==> src/rtl/hotel_checkout.sv <==
// Seven-slot hotel guest table with a sequential checkout engine: it scans the
// slots for the guest, bills the stay, and frees the slot.
module hotel_checkout (
  input  logic        clk,
  input  logic        rst_n,
  input  logic        book_valid,
  input  logic [3:0]  book_id,
  input  logic [2:0]  book_room,
  input  logic        book_ac,
  input  logic        book_wifi,
  input  logic [4:0]  book_day,
  input  logic        co_req,
  input  logic [3:0]  co_id,
  input  logic [4:0]  co_day,
  output logic        busy,
  output logic        co_done,
  output logic        co_miss,
  output logic [2:0]  co_room,
  output logic [15:0] co_bill,
  output logic [6:0]  occ
);
  typedef enum logic [1:0] {S_IDLE, S_SEARCH, S_CALC, S_DONE} state_t;

  state_t           r_state, w_next;
  logic [6:0]       r_occ, r_occ_q, r_ac, r_wifi;
  logic [6:0][3:0]  r_id;
  logic [6:0][4:0]  r_day;
  logic [3:0]       r_cid;
  logic [4:0]       r_cday;
  logic [2:0]       r_idx, r_room;
  logic [15:0]      r_bill;
  logic             r_miss;

  logic             w_match, w_scan_miss, w_book;
  logic [4:0]       w_stay, w_nights;
  logic [9:0]       w_rate;
  logic [15:0]      w_bill;

  assign w_match     = r_occ[r_idx] && (r_id[r_idx] == r_cid);
  assign w_scan_miss = (r_cid == 4'd0) || (!w_match && r_idx == 3'd6);
  assign w_book      = (r_state == S_IDLE) && book_valid &&
                       (book_id != 4'd0) && (book_room != 3'd7);

  // Day counter wraps at 32; a same-day checkout still pays one night.
  assign w_stay   = r_cday - r_day[r_idx];
  assign w_nights = (w_stay == 5'd0) ? 5'd1 : w_stay;

  always_comb begin
    w_rate = 10'd500;
    if (r_idx <= 3'd1)      w_rate = 10'd700;
    else if (r_idx <= 3'd5) w_rate = 10'd400;
    if (r_ac[r_idx])   w_rate = w_rate + 10'd200;
    if (r_wifi[r_idx]) w_rate = w_rate + 10'd100;
  end

  assign w_bill = {6'd0, w_rate} * {11'd0, w_nights};

  always_ff @(posedge clk or negedge rst_n) begin
    if (!rst_n) r_state <= S_IDLE;
    else        r_state <= w_next;
  end

  always_comb begin
    w_next = r_state;
    case (r_state)
      S_IDLE:   if (co_req) w_next = S_SEARCH;
      S_SEARCH: begin
        if (w_scan_miss)  w_next = S_DONE;
        else if (w_match) w_next = S_CALC;
      end
      S_CALC:   w_next = S_DONE;
      S_DONE:   w_next = S_IDLE;
      default:  w_next = S_IDLE;
    endcase
  end

  always_ff @(posedge clk or negedge rst_n) begin
    if (!rst_n) begin
      r_occ   <= '0;
      r_occ_q <= '0;
      r_ac    <= '0;
      r_wifi  <= '0;
      r_id    <= '0;
      r_day   <= '0;
      r_cid   <= '0;
      r_cday  <= '0;
      r_idx   <= '0;
      r_room  <= '0;
      r_bill  <= '0;
      r_miss  <= 1'b0;
    end else begin
      r_occ_q <= r_occ;
      // Writes only happen in IDLE, so they never collide with the CALC clear.
      if (w_book) begin
        r_occ[book_room]  <= 1'b1;
        r_id[book_room]   <= book_id;
        r_ac[book_room]   <= book_ac;
        r_wifi[book_room] <= book_wifi;
        r_day[book_room]  <= book_day;
      end
      case (r_state)
        S_IDLE: if (co_req) begin
          r_cid  <= co_id;
          r_cday <= co_day;
          r_idx  <= 3'd0;
        end
        S_SEARCH: begin
          if (w_scan_miss) begin
            r_miss <= 1'b1;
            r_bill <= 16'd0;
            r_room <= 3'd0;
          end else if (!w_match) begin
            r_idx <= r_idx + 3'd1;
          end
        end
        S_CALC: begin
          r_bill       <= w_bill;
          r_room       <= r_idx;
          r_miss       <= 1'b0;
          r_occ[r_idx] <= 1'b0;
          r_id[r_idx]  <= 4'd0;
        end
        default: ;
      endcase
    end
  end

  assign busy    = (r_state != S_IDLE);
  assign co_done = (r_state == S_DONE);
  assign co_miss = r_miss;
  assign co_room = r_room;
  assign co_bill = r_bill;
  assign occ     = r_occ_q;
endmodule

==> config.mk <==
export PLATFORM = asap7
export DESIGN_NAME = hotel_checkout
export DESIGN_NICKNAME = d
export VERILOG_FILES = /design/src/rtl/hotel_checkout.sv
export SDC_FILE = /design/constraint.sdc
export NUM_CORES = 1
export LEC_CHECK = 0
export ABC_CLOCK_PERIOD_IN_PS = 1200
export BUFFER_PORTS_ARGS = -buffer_cell BUFx2_ASAP7_75t_R
export CORE_MARGIN = 1
export CORE_UTILIZATION = 62
export CORNER = TC
export DETAILED_ROUTE_END_ITERATION = 12
export PLACE_DENSITY = 0.83
export SLEW_MARGIN = 20
export SYNTH_ARGS = -nofsm -noshare
export SYNTH_HDL_FRONTEND = slang
export SYNTH_SLANG_ARGS = --single-unit
==> constraint.sdc <==
# times in ps, capacitances in fF
create_clock -name clk -period 1200 [get_ports clk]
set_input_delay 240 -clock clk [delete_from_list [all_inputs] [get_ports clk]]
set_output_delay 240 -clock clk [all_outputs]
set_load 0.5 [all_outputs]
==> metrics.cfg, run 1 <==
[cells_and_area]
drive_gt1_frac=0.314
utilization=0.712
fin_nets=1048
area_delta_synth_final_pct=12.5
layout.cells.non_filler=1116
final_cell_mix=DFFASRHQNx1 (122), TIEHIx1 (122), AO21x1 (88), INVx1 (86), AND2x2 (75)
n_antenna_cell=0

[die]
fp.dieH_microns=15.7
rows=50
die_x_microns=15.7
ioPinCount=56
floorplan.initialDensity=0.633
core_sq_um=184
die-area_sq_um=247

[critical_path]
worstReg2RegStart=r_idx[0]$_DFFE_PN0P_
worst-setup-path-type=register to register
cp.required_ps=1275
crit_path_start=r_idx[0]$_DFFE_PN0P_
cp_slowest_cell=DFFASRHQNx1
slowest_delay_ps=133
r2r_slack_ps=145
crit_path_end_kind=register
reg2reg_to=co_bill[12]$_DFFE_PN0P_
path_max_fanout=26
cp_num_buf_inv=4
cp_top_family=adder cells
crit_top_cell=FAx1
reg2regPathDepth=26
cp-start-kind=register
crit_arrival_ps=1130

[hold_path]
holdCritStartpoint=r_occ[6]$_DFF_PN0_
hold_path.class=register to register
holdPathStages=1
hold_path_end=occ[6]$_DFF_PN0_

[routing]
final_antenna_net_count=0
first_pass_iters=4
drt_iter0_drc=229
drcViolationCount=0
wl_microns=2300
drt-vias-per-instance=7.41
vias=8274
routedWlPerCell_microns=2.06

[grt]
use_m2=0.272
grtUsageTotal=0.115
grt_max_degree=82
overflow=0
grt.m4_usage=0.0299
grt_pass1_vias=7448
grt_pass1_wl_microns=3680
top_usage_layer=M2
grt_use_m3=0.234

[cts]
clk_pin_slew_ps=16
postCtsSetupBuffers=0
cts_tree=done
clockBufferDepth=2
h-tree-depth=4
cts_buffers=17
cts_hold_buf=0
cts_resized=0
cts.sinks=122
clock-root-buffer=BUFx4
clk_latency_ps=84

[logic_synthesis]
synthArstFlopShare=1.00
yosys_warnings=1
yosysSeqAreaShare=0.396
synth_cell_types=44
avgSynthCellArea_sq_um=0.137
syn_area_sq_um=117
ys_ff_latch=122
syn_inst=850
synth-main-ff-cell=DFFASRHQNx1

[status]
status=completed

[sta]
worst_pin_slew_ps=206
rsz0062_at_grt=no
slew_violations=0
hold_viol=0
fin_tns_setup_ps=0
hold-worst-slack_ps=51.3
fmax_mhz=948
period_needed_ps=1055
slew_headroom=0.357
setup_violations=0
fin_crit_sh=0.879
finalClockSkew_ps=5.51

[place]
portBuffers=52
dp.cells=1082
dp_hpwl_microns=1650
gp_congestion=0.560

[flow_run]
maxCapViolCount=0

logic make-up (layout without fill, tap and decap cells):
logic type | count (synthesis) | count (layout) | share of synthesized area
other cells | 2 | 125 | 0.000750
compound gates | 246 | 246 | 0.233
fa+ha+maj | 30 | 30 | 0.0450
simple gates | 283 | 283 | 0.216
buf+inv | 138 | 181 | 0.0686
xor+xnor | 29 | 29 | 0.0400
flops | 122 | 122 | 0.396
cell usage after synthesis, drive strengths merged (3+ instances only):
| master | instances | area (sq um) |
|---|---|---|
| DFFASRHQN | 122 | 46.2 |
| AO21 | 88 | 7.70 |
| INV | 87 | 3.83 |
| AND2 | 75 | 6.56 |
| NAND2 | 71 | 6.21 |
| OA211 | 56 | 6.53 |
| NOR2 | 52 | 4.55 |
| BUF | 51 | 4.17 |
| OR3 | 35 | 3.06 |
| OA21 | 30 | 3.06 |
| XNOR2 | 26 | 4.18 |
| AND3 | 21 | 1.84 |
| OAI21 | 19 | 2.22 |
| FA | 18 | 3.67 |
| OR2 | 14 | 1.22 |
| AO32 | 12 | 1.40 |
| MAJ | 12 | 1.57 |
| AOI21 | 11 | 1.28 |
| AO221 | 7 | 1.02 |
| AND4 | 5 | 0.510 |
| AOI22 | 5 | 0.729 |
| AOI211 | 4 | 0.700 |
| OR4 | 4 | 0.408 |
| AO22 | 3 | 0.408 |
| NAND3 | 3 | 0.481 |
| XOR2 | 3 | 0.481 |
metal layers:
layer  wire length (microns)  share of wire
M2                       774           0.34
M3                      1170           0.51
M4                       291           0.13
M5                        65          0.028
M6                         1        0.00043
M7                         0              0
how the worst max path moves through the flow:
stage	endpoint	cells after the start	slack, ps
final	co_bill[12]$_DFFE_PN0P_	26	145
after floorplan	co_bill[12]$_DFFE_PN0P_	31	144
after global routing	co_bill[12]$_DFFE_PN0P_	26	107
after global placement	co_bill[12]$_DFFE_PN0P_	26	175
after CTS	co_bill[12]$_DFFE_PN0P_	26	149
after detailed placement	co_bill[12]$_DFFE_PN0P_	26	157
area by class of cell:
| type | count | area [sq um] |
|---|---|---|
| tie cells | 125 | 5.47 |
| fillers | 942 | 53.1 |
| multi-input cells | 588 | 62.4 |
| clock buffers | 21 | 4.10 |
| flip-flops and latches | 122 | 46.2 |
| inverters | 87 | 3.83 |
| clock inverters | 11 | 1.25 |
| repair buffers | 62 | 5.15 |
| well taps | 100 | 2.92 |
flip-flops by register name (all words and copies together), names as in the netlist:
register  count
co_room       3
occ           7
r_wifi        7
co_miss       1
r_cid         4
r_occ         7
r_state       2
co_bill      13
r_idx         3
r_day        35
r_cday        5
r_ac          7
r_id         28
stage by stage:
step | cell area (sq um) | setup WS [ps]
2_1_floorplan | 122 | 144
3_3_place_gp | 125 | 175
3_5_place_dp | 125 | 157
4_1_cts | 131 | 149
5_1_grt | 131 | 107
6_report | 131 | 145
Power of run 1 is not shown: default switching activity piles up to over one toggle a cycle in this logic, so the estimate is an artifact.
==> run 2, diff against run 1 <==
--- a/config.mk
+++ b/config.mk
@@ -11,6 +11,7 @@
 export CORE_UTILIZATION = 62
 export CORNER = TC
 export DETAILED_ROUTE_END_ITERATION = 12
+export MAX_ROUTING_LAYER = M5
 export PLACE_DENSITY = 0.83
 export SLEW_MARGIN = 20
 export SYNTH_ARGS = -nofsm -noshare
==> run 2 against run 1 <==
  * Routed wire length decreased by 1.0%
  * Core utilization increased by 0.079 points
  * Setup slack improved by 6.3 ps
  * Register-to-register slack improved by 6 ps
  * Flip-flop and latch count unchanged
  * Highest routed layer is now M5
  * Global-route usage increased by 3.3 points
  * Final area increased by 0.11%
  * Worst hold slack got worse by 0.53 ps
  * Count of clock-buffer cells in the layout increased by 4
  * Final cell count unchanged
  * Critical path depth unchanged
  * First-iteration DRC count decreased by 13%
==> metrics.cfg, run 2 (same netlist as run 1, synthesis figures left out) <==
[cells_and_area]
largest-register=r_day
utilization=0.713
n_antenna_cell=0
fin_nets=1048
area_delta_synth_final_pct=12.7
largest_reg_flops=35
drive_gt1_frac=0.314
final_cell_mix=DFFASRHQNx1 (122), TIEHIx1 (122), AO21x1 (88), INVx1 (86), AND2x2 (75)

[routing]
first_pass_iters=4
drt-vias-per-instance=7.38
final_antenna_net_count=0
drcViolationCount=0
routedWlPerCell_microns=2.04
drt_iter0_drc=200
vias=8238
wl_microns=2280

[cts]
clock-root-buffer=BUFx4
clockBufferDepth=2
cts_tree=done
clk_pin_slew_ps=14
clk_latency_ps=84
postCtsSetupBuffers=0
cts_hold_buf=0
cts_resized=0
h-tree-depth=4
cts_buffers=17
cts.sinks=122

[critical_path]
worst-setup-path-type=register to register
crit_path_end_kind=register
cp_num_buf_inv=4
cp.required_ps=1274
crit_top_cell=FAx1
cp-start-kind=register
crit_arrival_ps=1123
slowest_delay_ps=132
cp_top_family=adder cells
cp_slowest_cell=DFFASRHQNx1
path_max_fanout=26

[die]
ioPinCount=56
floorplan.initialDensity=0.633
die-area_sq_um=247
fp.dieH_microns=15.7
core_sq_um=184
die_x_microns=15.7
rows=50

[sta]
finalClockSkew_ps=5.55
slew_violations=0
hold_viol=0
fmax_mhz=954
setup_violations=0
rsz0062_at_grt=no
fin_tns_setup_ps=0
worst_slack_ps=152
period_needed_ps=1048
fin_crit_sh=0.874
slew_headroom=0.325
worst_pin_slew_ps=216

[place]
gp_congestion=0.606
portBuffers=52
dp_hpwl_microns=1660
pre_cts_ws_ps=157

[hold_path]
hold_path.class=register to register

[grt]
grt_pass1_vias=7405
overflow=0
grt_max_degree=82
grtUsageTotal=0.149
grt_pass1_wl_microns=3650

[flow_run]
maxCapViolCount=0

[status]
status=completed

==> run 2: cell count changes in the layout (fill, tap and decap cells not counted), sizes merged <==
cell,change
BUF,+4
INV,-4
==> run 2: cell type report <==
| cell class | instances | area [sq um] |
|---|---|---|
| Multi-Input combinational cell | 588 | 62.4 |
| Fill cell | 1008 | 53.0 |
| Sequential cell | 122 | 46.2 |
| Tie cell | 125 | 5.47 |
| Timing Repair Buffer | 62 | 5.15 |
| Clock buffer | 25 | 4.68 |
| Inverter | 87 | 3.83 |
| Tap cell | 100 | 2.92 |
| Clock inverter | 7 | 0.816 |
==> run 2: worst register-to-register path, stage delays in order (launching register included) <==
cell and delay [ps]:
DFFASRHQNx1 132, INVx3 82, OR3x1 36, OAI21x1 11, AO21x1 27, AND2x2 24, FAx1 20, INVx1 28
FAx1 33, XNOR2x2 44, XOR2x2 56, AND2x2 32, FAx1 43, INVx1 21, FAx1 39, INVx1 19
FAx1 81, MAJx2 43, MAJx2 31, MAJx2 31, MAJx2 35, OA21x2 28, OA21x2 24, OA22x2 27
XNOR2x2 29, XNOR2x2 34, AO32x1 31
==> run 2: stage by stage <==
stage	hold slack [ps]	area [sq um]	instances
2_1_floorplan	50.4	122	973
3_3_place_gp	52.9	125	1082
3_5_place_dp	52.7	125	1082
4_1_cts	51.0	131	1114
5_1_grt	51.3	131	1116
6_report	50.8	131	1116
==> run 2: metal layers <==
layer / GRT usage / up-vias / wire [microns]
M2: 0.269 / 4586 / 783
M6: - / 0 / 0
M3: 0.236 / 565 / 1160
M7: - / - / 0
M5: 0.0264 / 0 / 51
M4: 0.0265 / 57 / 277
M1: - / 3030 / -
==> run 2: worst paths after layout <==
kind	slack, ps	cells after the start	endpoint	startpoint
min in group asynchronous	169	1	r_id[15]$_DFF_PN0_	rst_n
worst max-delay path	152	26	co_bill[12]$_DFFE_PN0P_	r_idx[0]$_DFFE_PN0P_
worst min-delay path	51	1	occ[5]$_DFF_PN0_	r_occ[5]$_DFF_PN0_
max in group asynchronous	899	3	co_bill[10]$_DFFE_PN0P_	rst_n
worst min register to register	51	1	occ[5]$_DFF_PN0_	r_occ[5]$_DFF_PN0_
worst max register to register	152	26	co_bill[12]$_DFFE_PN0P_	r_idx[0]$_DFFE_PN0P_
Power of run 2 is left out for the same reason.
==> run 3, diff against run 2 <==
--- a/config.mk
+++ b/config.mk
@@ -13,6 +13,7 @@
 export DETAILED_ROUTE_END_ITERATION = 12
 export MAX_ROUTING_LAYER = M5
 export PLACE_DENSITY = 0.83
+export RECOVER_POWER = 25
 export SLEW_MARGIN = 20
 export SYNTH_ARGS = -nofsm -noshare
 export SYNTH_HDL_FRONTEND = slang
==> run 3 against run 2 <==
  * Global-route usage unchanged
  * Setup slack improved by 0.50 ps
  * Routed wire length up 0.18%
  * Highest routed layer unchanged
  * Flip-flop and latch count did not move
  * First-iteration DRC count increased by 4.5%
  * Via count grew 0.17%
  * Die area stayed put
  * Critical path depth stayed put
  * Critical endpoint unchanged
  * Clock skew is 0.055 ps higher
  * Non-clock buffer count is the same
==> metrics.cfg, run 3 (same netlist as run 1, synthesis figures left out) <==
[routing]
first_pass_iters=4
wl_microns=2280
wl_m2_microns=771
routed-wl-m4_microns=292
routedWlPerCell_microns=2.04
drcViolationCount=0
vias=8252
drt_iter0_drc=209
wl_m3_microns=1160
final_antenna_net_count=0
drt-vias-per-instance=7.39

[grt]
grt_pass1_vias=7405
grt.m4_usage=0.0265
grt_use_m3=0.236
grt_max_degree=82
use_m2=0.269
overflow=0
grtUsageTotal=0.149
grt_pass1_wl_microns=3650
top_usage_layer=M2

[place]
dp_hpwl_microns=1660
gp_congestion=0.606
portBuffers=52

[die]
ioPinCount=56
rows=50
core_sq_um=184
die_x_microns=15.7
floorplan.initialDensity=0.633
die-area_sq_um=247
fp.dieH_microns=15.7

[cts]
cts_hold_buf=0
clock-root-buffer=BUFx4
clockBufferDepth=2
cts.sinks=122
cts_buffers=17
postCtsSetupBuffers=0
cts_tree=done
clk_pin_slew_ps=14
cts_resized=0
h-tree-depth=4
clk_latency_ps=84

[sta]
slew_headroom=0.328
finalClockSkew_ps=5.60
hold_viol=0
fin_crit_sh=0.873
worst_pin_slew_ps=215
fmax_mhz=954
rsz0062_at_grt=no
setup_violations=0
period_needed_ps=1048
slew_violations=0
fin_tns_setup_ps=0

[status]
status=completed

[cells_and_area]
largest-register=r_day
drive_gt1_frac=0.314
n_antenna_cell=0
fill_cells=1013
largest_reg_flops=35
area_delta_synth_final_pct=12.2
utilization=0.710
final_cell_mix=DFFASRHQNx1 (122), TIEHIx1 (122), AO21x1 (88), INVx1 (86), AND2x2 (75)
fin_nets=1048

[flow_run]
maxCapViolCount=0

[critical_path]
worst-setup-path-type=register to register
crit_path_end_kind=register
crit_arrival_ps=1122
cp-start-kind=register
cp.required_ps=1274
path_max_fanout=26

[hold_path]
hold_path.class=register to register

==> run 3: changes by cell type in the layout (fill, tap and decap cells not counted) <==
cell	previous run	this run
BUFx16f	2	0
BUFx3	9	7
BUFx2	53	57
==> run 3: per-layer routing <==
metal	share of wire	vias to the layer above
M7	0	-
M6	0	0
M5	0.022	0
M4	0.13	55
M3	0.51	584
M2	0.34	4583
M1	-	3030
==> run 3: stage by stage <==
stage	area (sq um)	hold slack, ps	std cells	setup slack, ps
floorplan	122	50.4	973	144
global placement	125	52.9	1082	175
detailed placement	125	52.7	1082	157
CTS	131	51.0	1114	152
global route	131	51.3	1116	113
finish	131	51.4	1116	152
==> run 3: path summary, 6_finish.rpt <==
path / startpoint / endpoint / depth (start not counted) / slack (ps)
setup / recovery: r_idx[0]$_DFFE_PN0P_ / co_bill[12]$_DFFE_PN0P_ / 26 / 152
setup reg to reg: r_idx[0]$_DFFE_PN0P_ / co_bill[12]$_DFFE_PN0P_ / 26 / 152
max in group asynchronous: rst_n / co_bill[9]$_DFFE_PN0P_ / 3 / 816
hold / removal: r_occ[5]$_DFF_PN0_ / occ[5]$_DFF_PN0_ / 1 / 51
hold reg to reg: r_occ[5]$_DFF_PN0_ / occ[5]$_DFF_PN0_ / 1 / 51
min in group asynchronous: rst_n / r_id[15]$_DFF_PN0_ / 1 / 185
==> run 3: final cells by class <==
| type | instances | area, sq um | area share |
|---|---|---|---|
| Tie cell | 125 | 5.47 | 0.0418 |
| Sequential cell | 122 | 46.2 | 0.353 |
| Multi-Input combinational cell | 588 | 62.4 | 0.476 |
| Inverter | 87 | 3.83 | 0.0293 |
| Timing Repair Buffer | 62 | 4.62 | 0.0353 |
| Clock buffer | 25 | 4.68 | 0.0357 |
| Clock inverter | 7 | 0.816 | 0.00623 |
| Tap cell | 100 | 2.92 | 0.0223 |
==> run 3: worst max-delay path, stage by stage, from the launching register on <==
cell and delay, ps:
DFFASRHQNx1 132, INVx3 80, OR3x1 35, OAI21x1 11
AO21x1 27, AND2x2 24, FAx1 20, INVx1 28
FAx1 33, XNOR2x2 44, XOR2x2 56, AND2x2 30
FAx1 43, INVx1 21, FAx1 39, INVx1 19
FAx1 81, MAJx2 43, MAJx2 31, MAJx2 30
MAJx2 35, OA21x2 27, OA21x2 24, OA22x2 27
XNOR2x2 29, XNOR2x2 34, AO32x1 31
Power of run 3 is left out for the same reason.
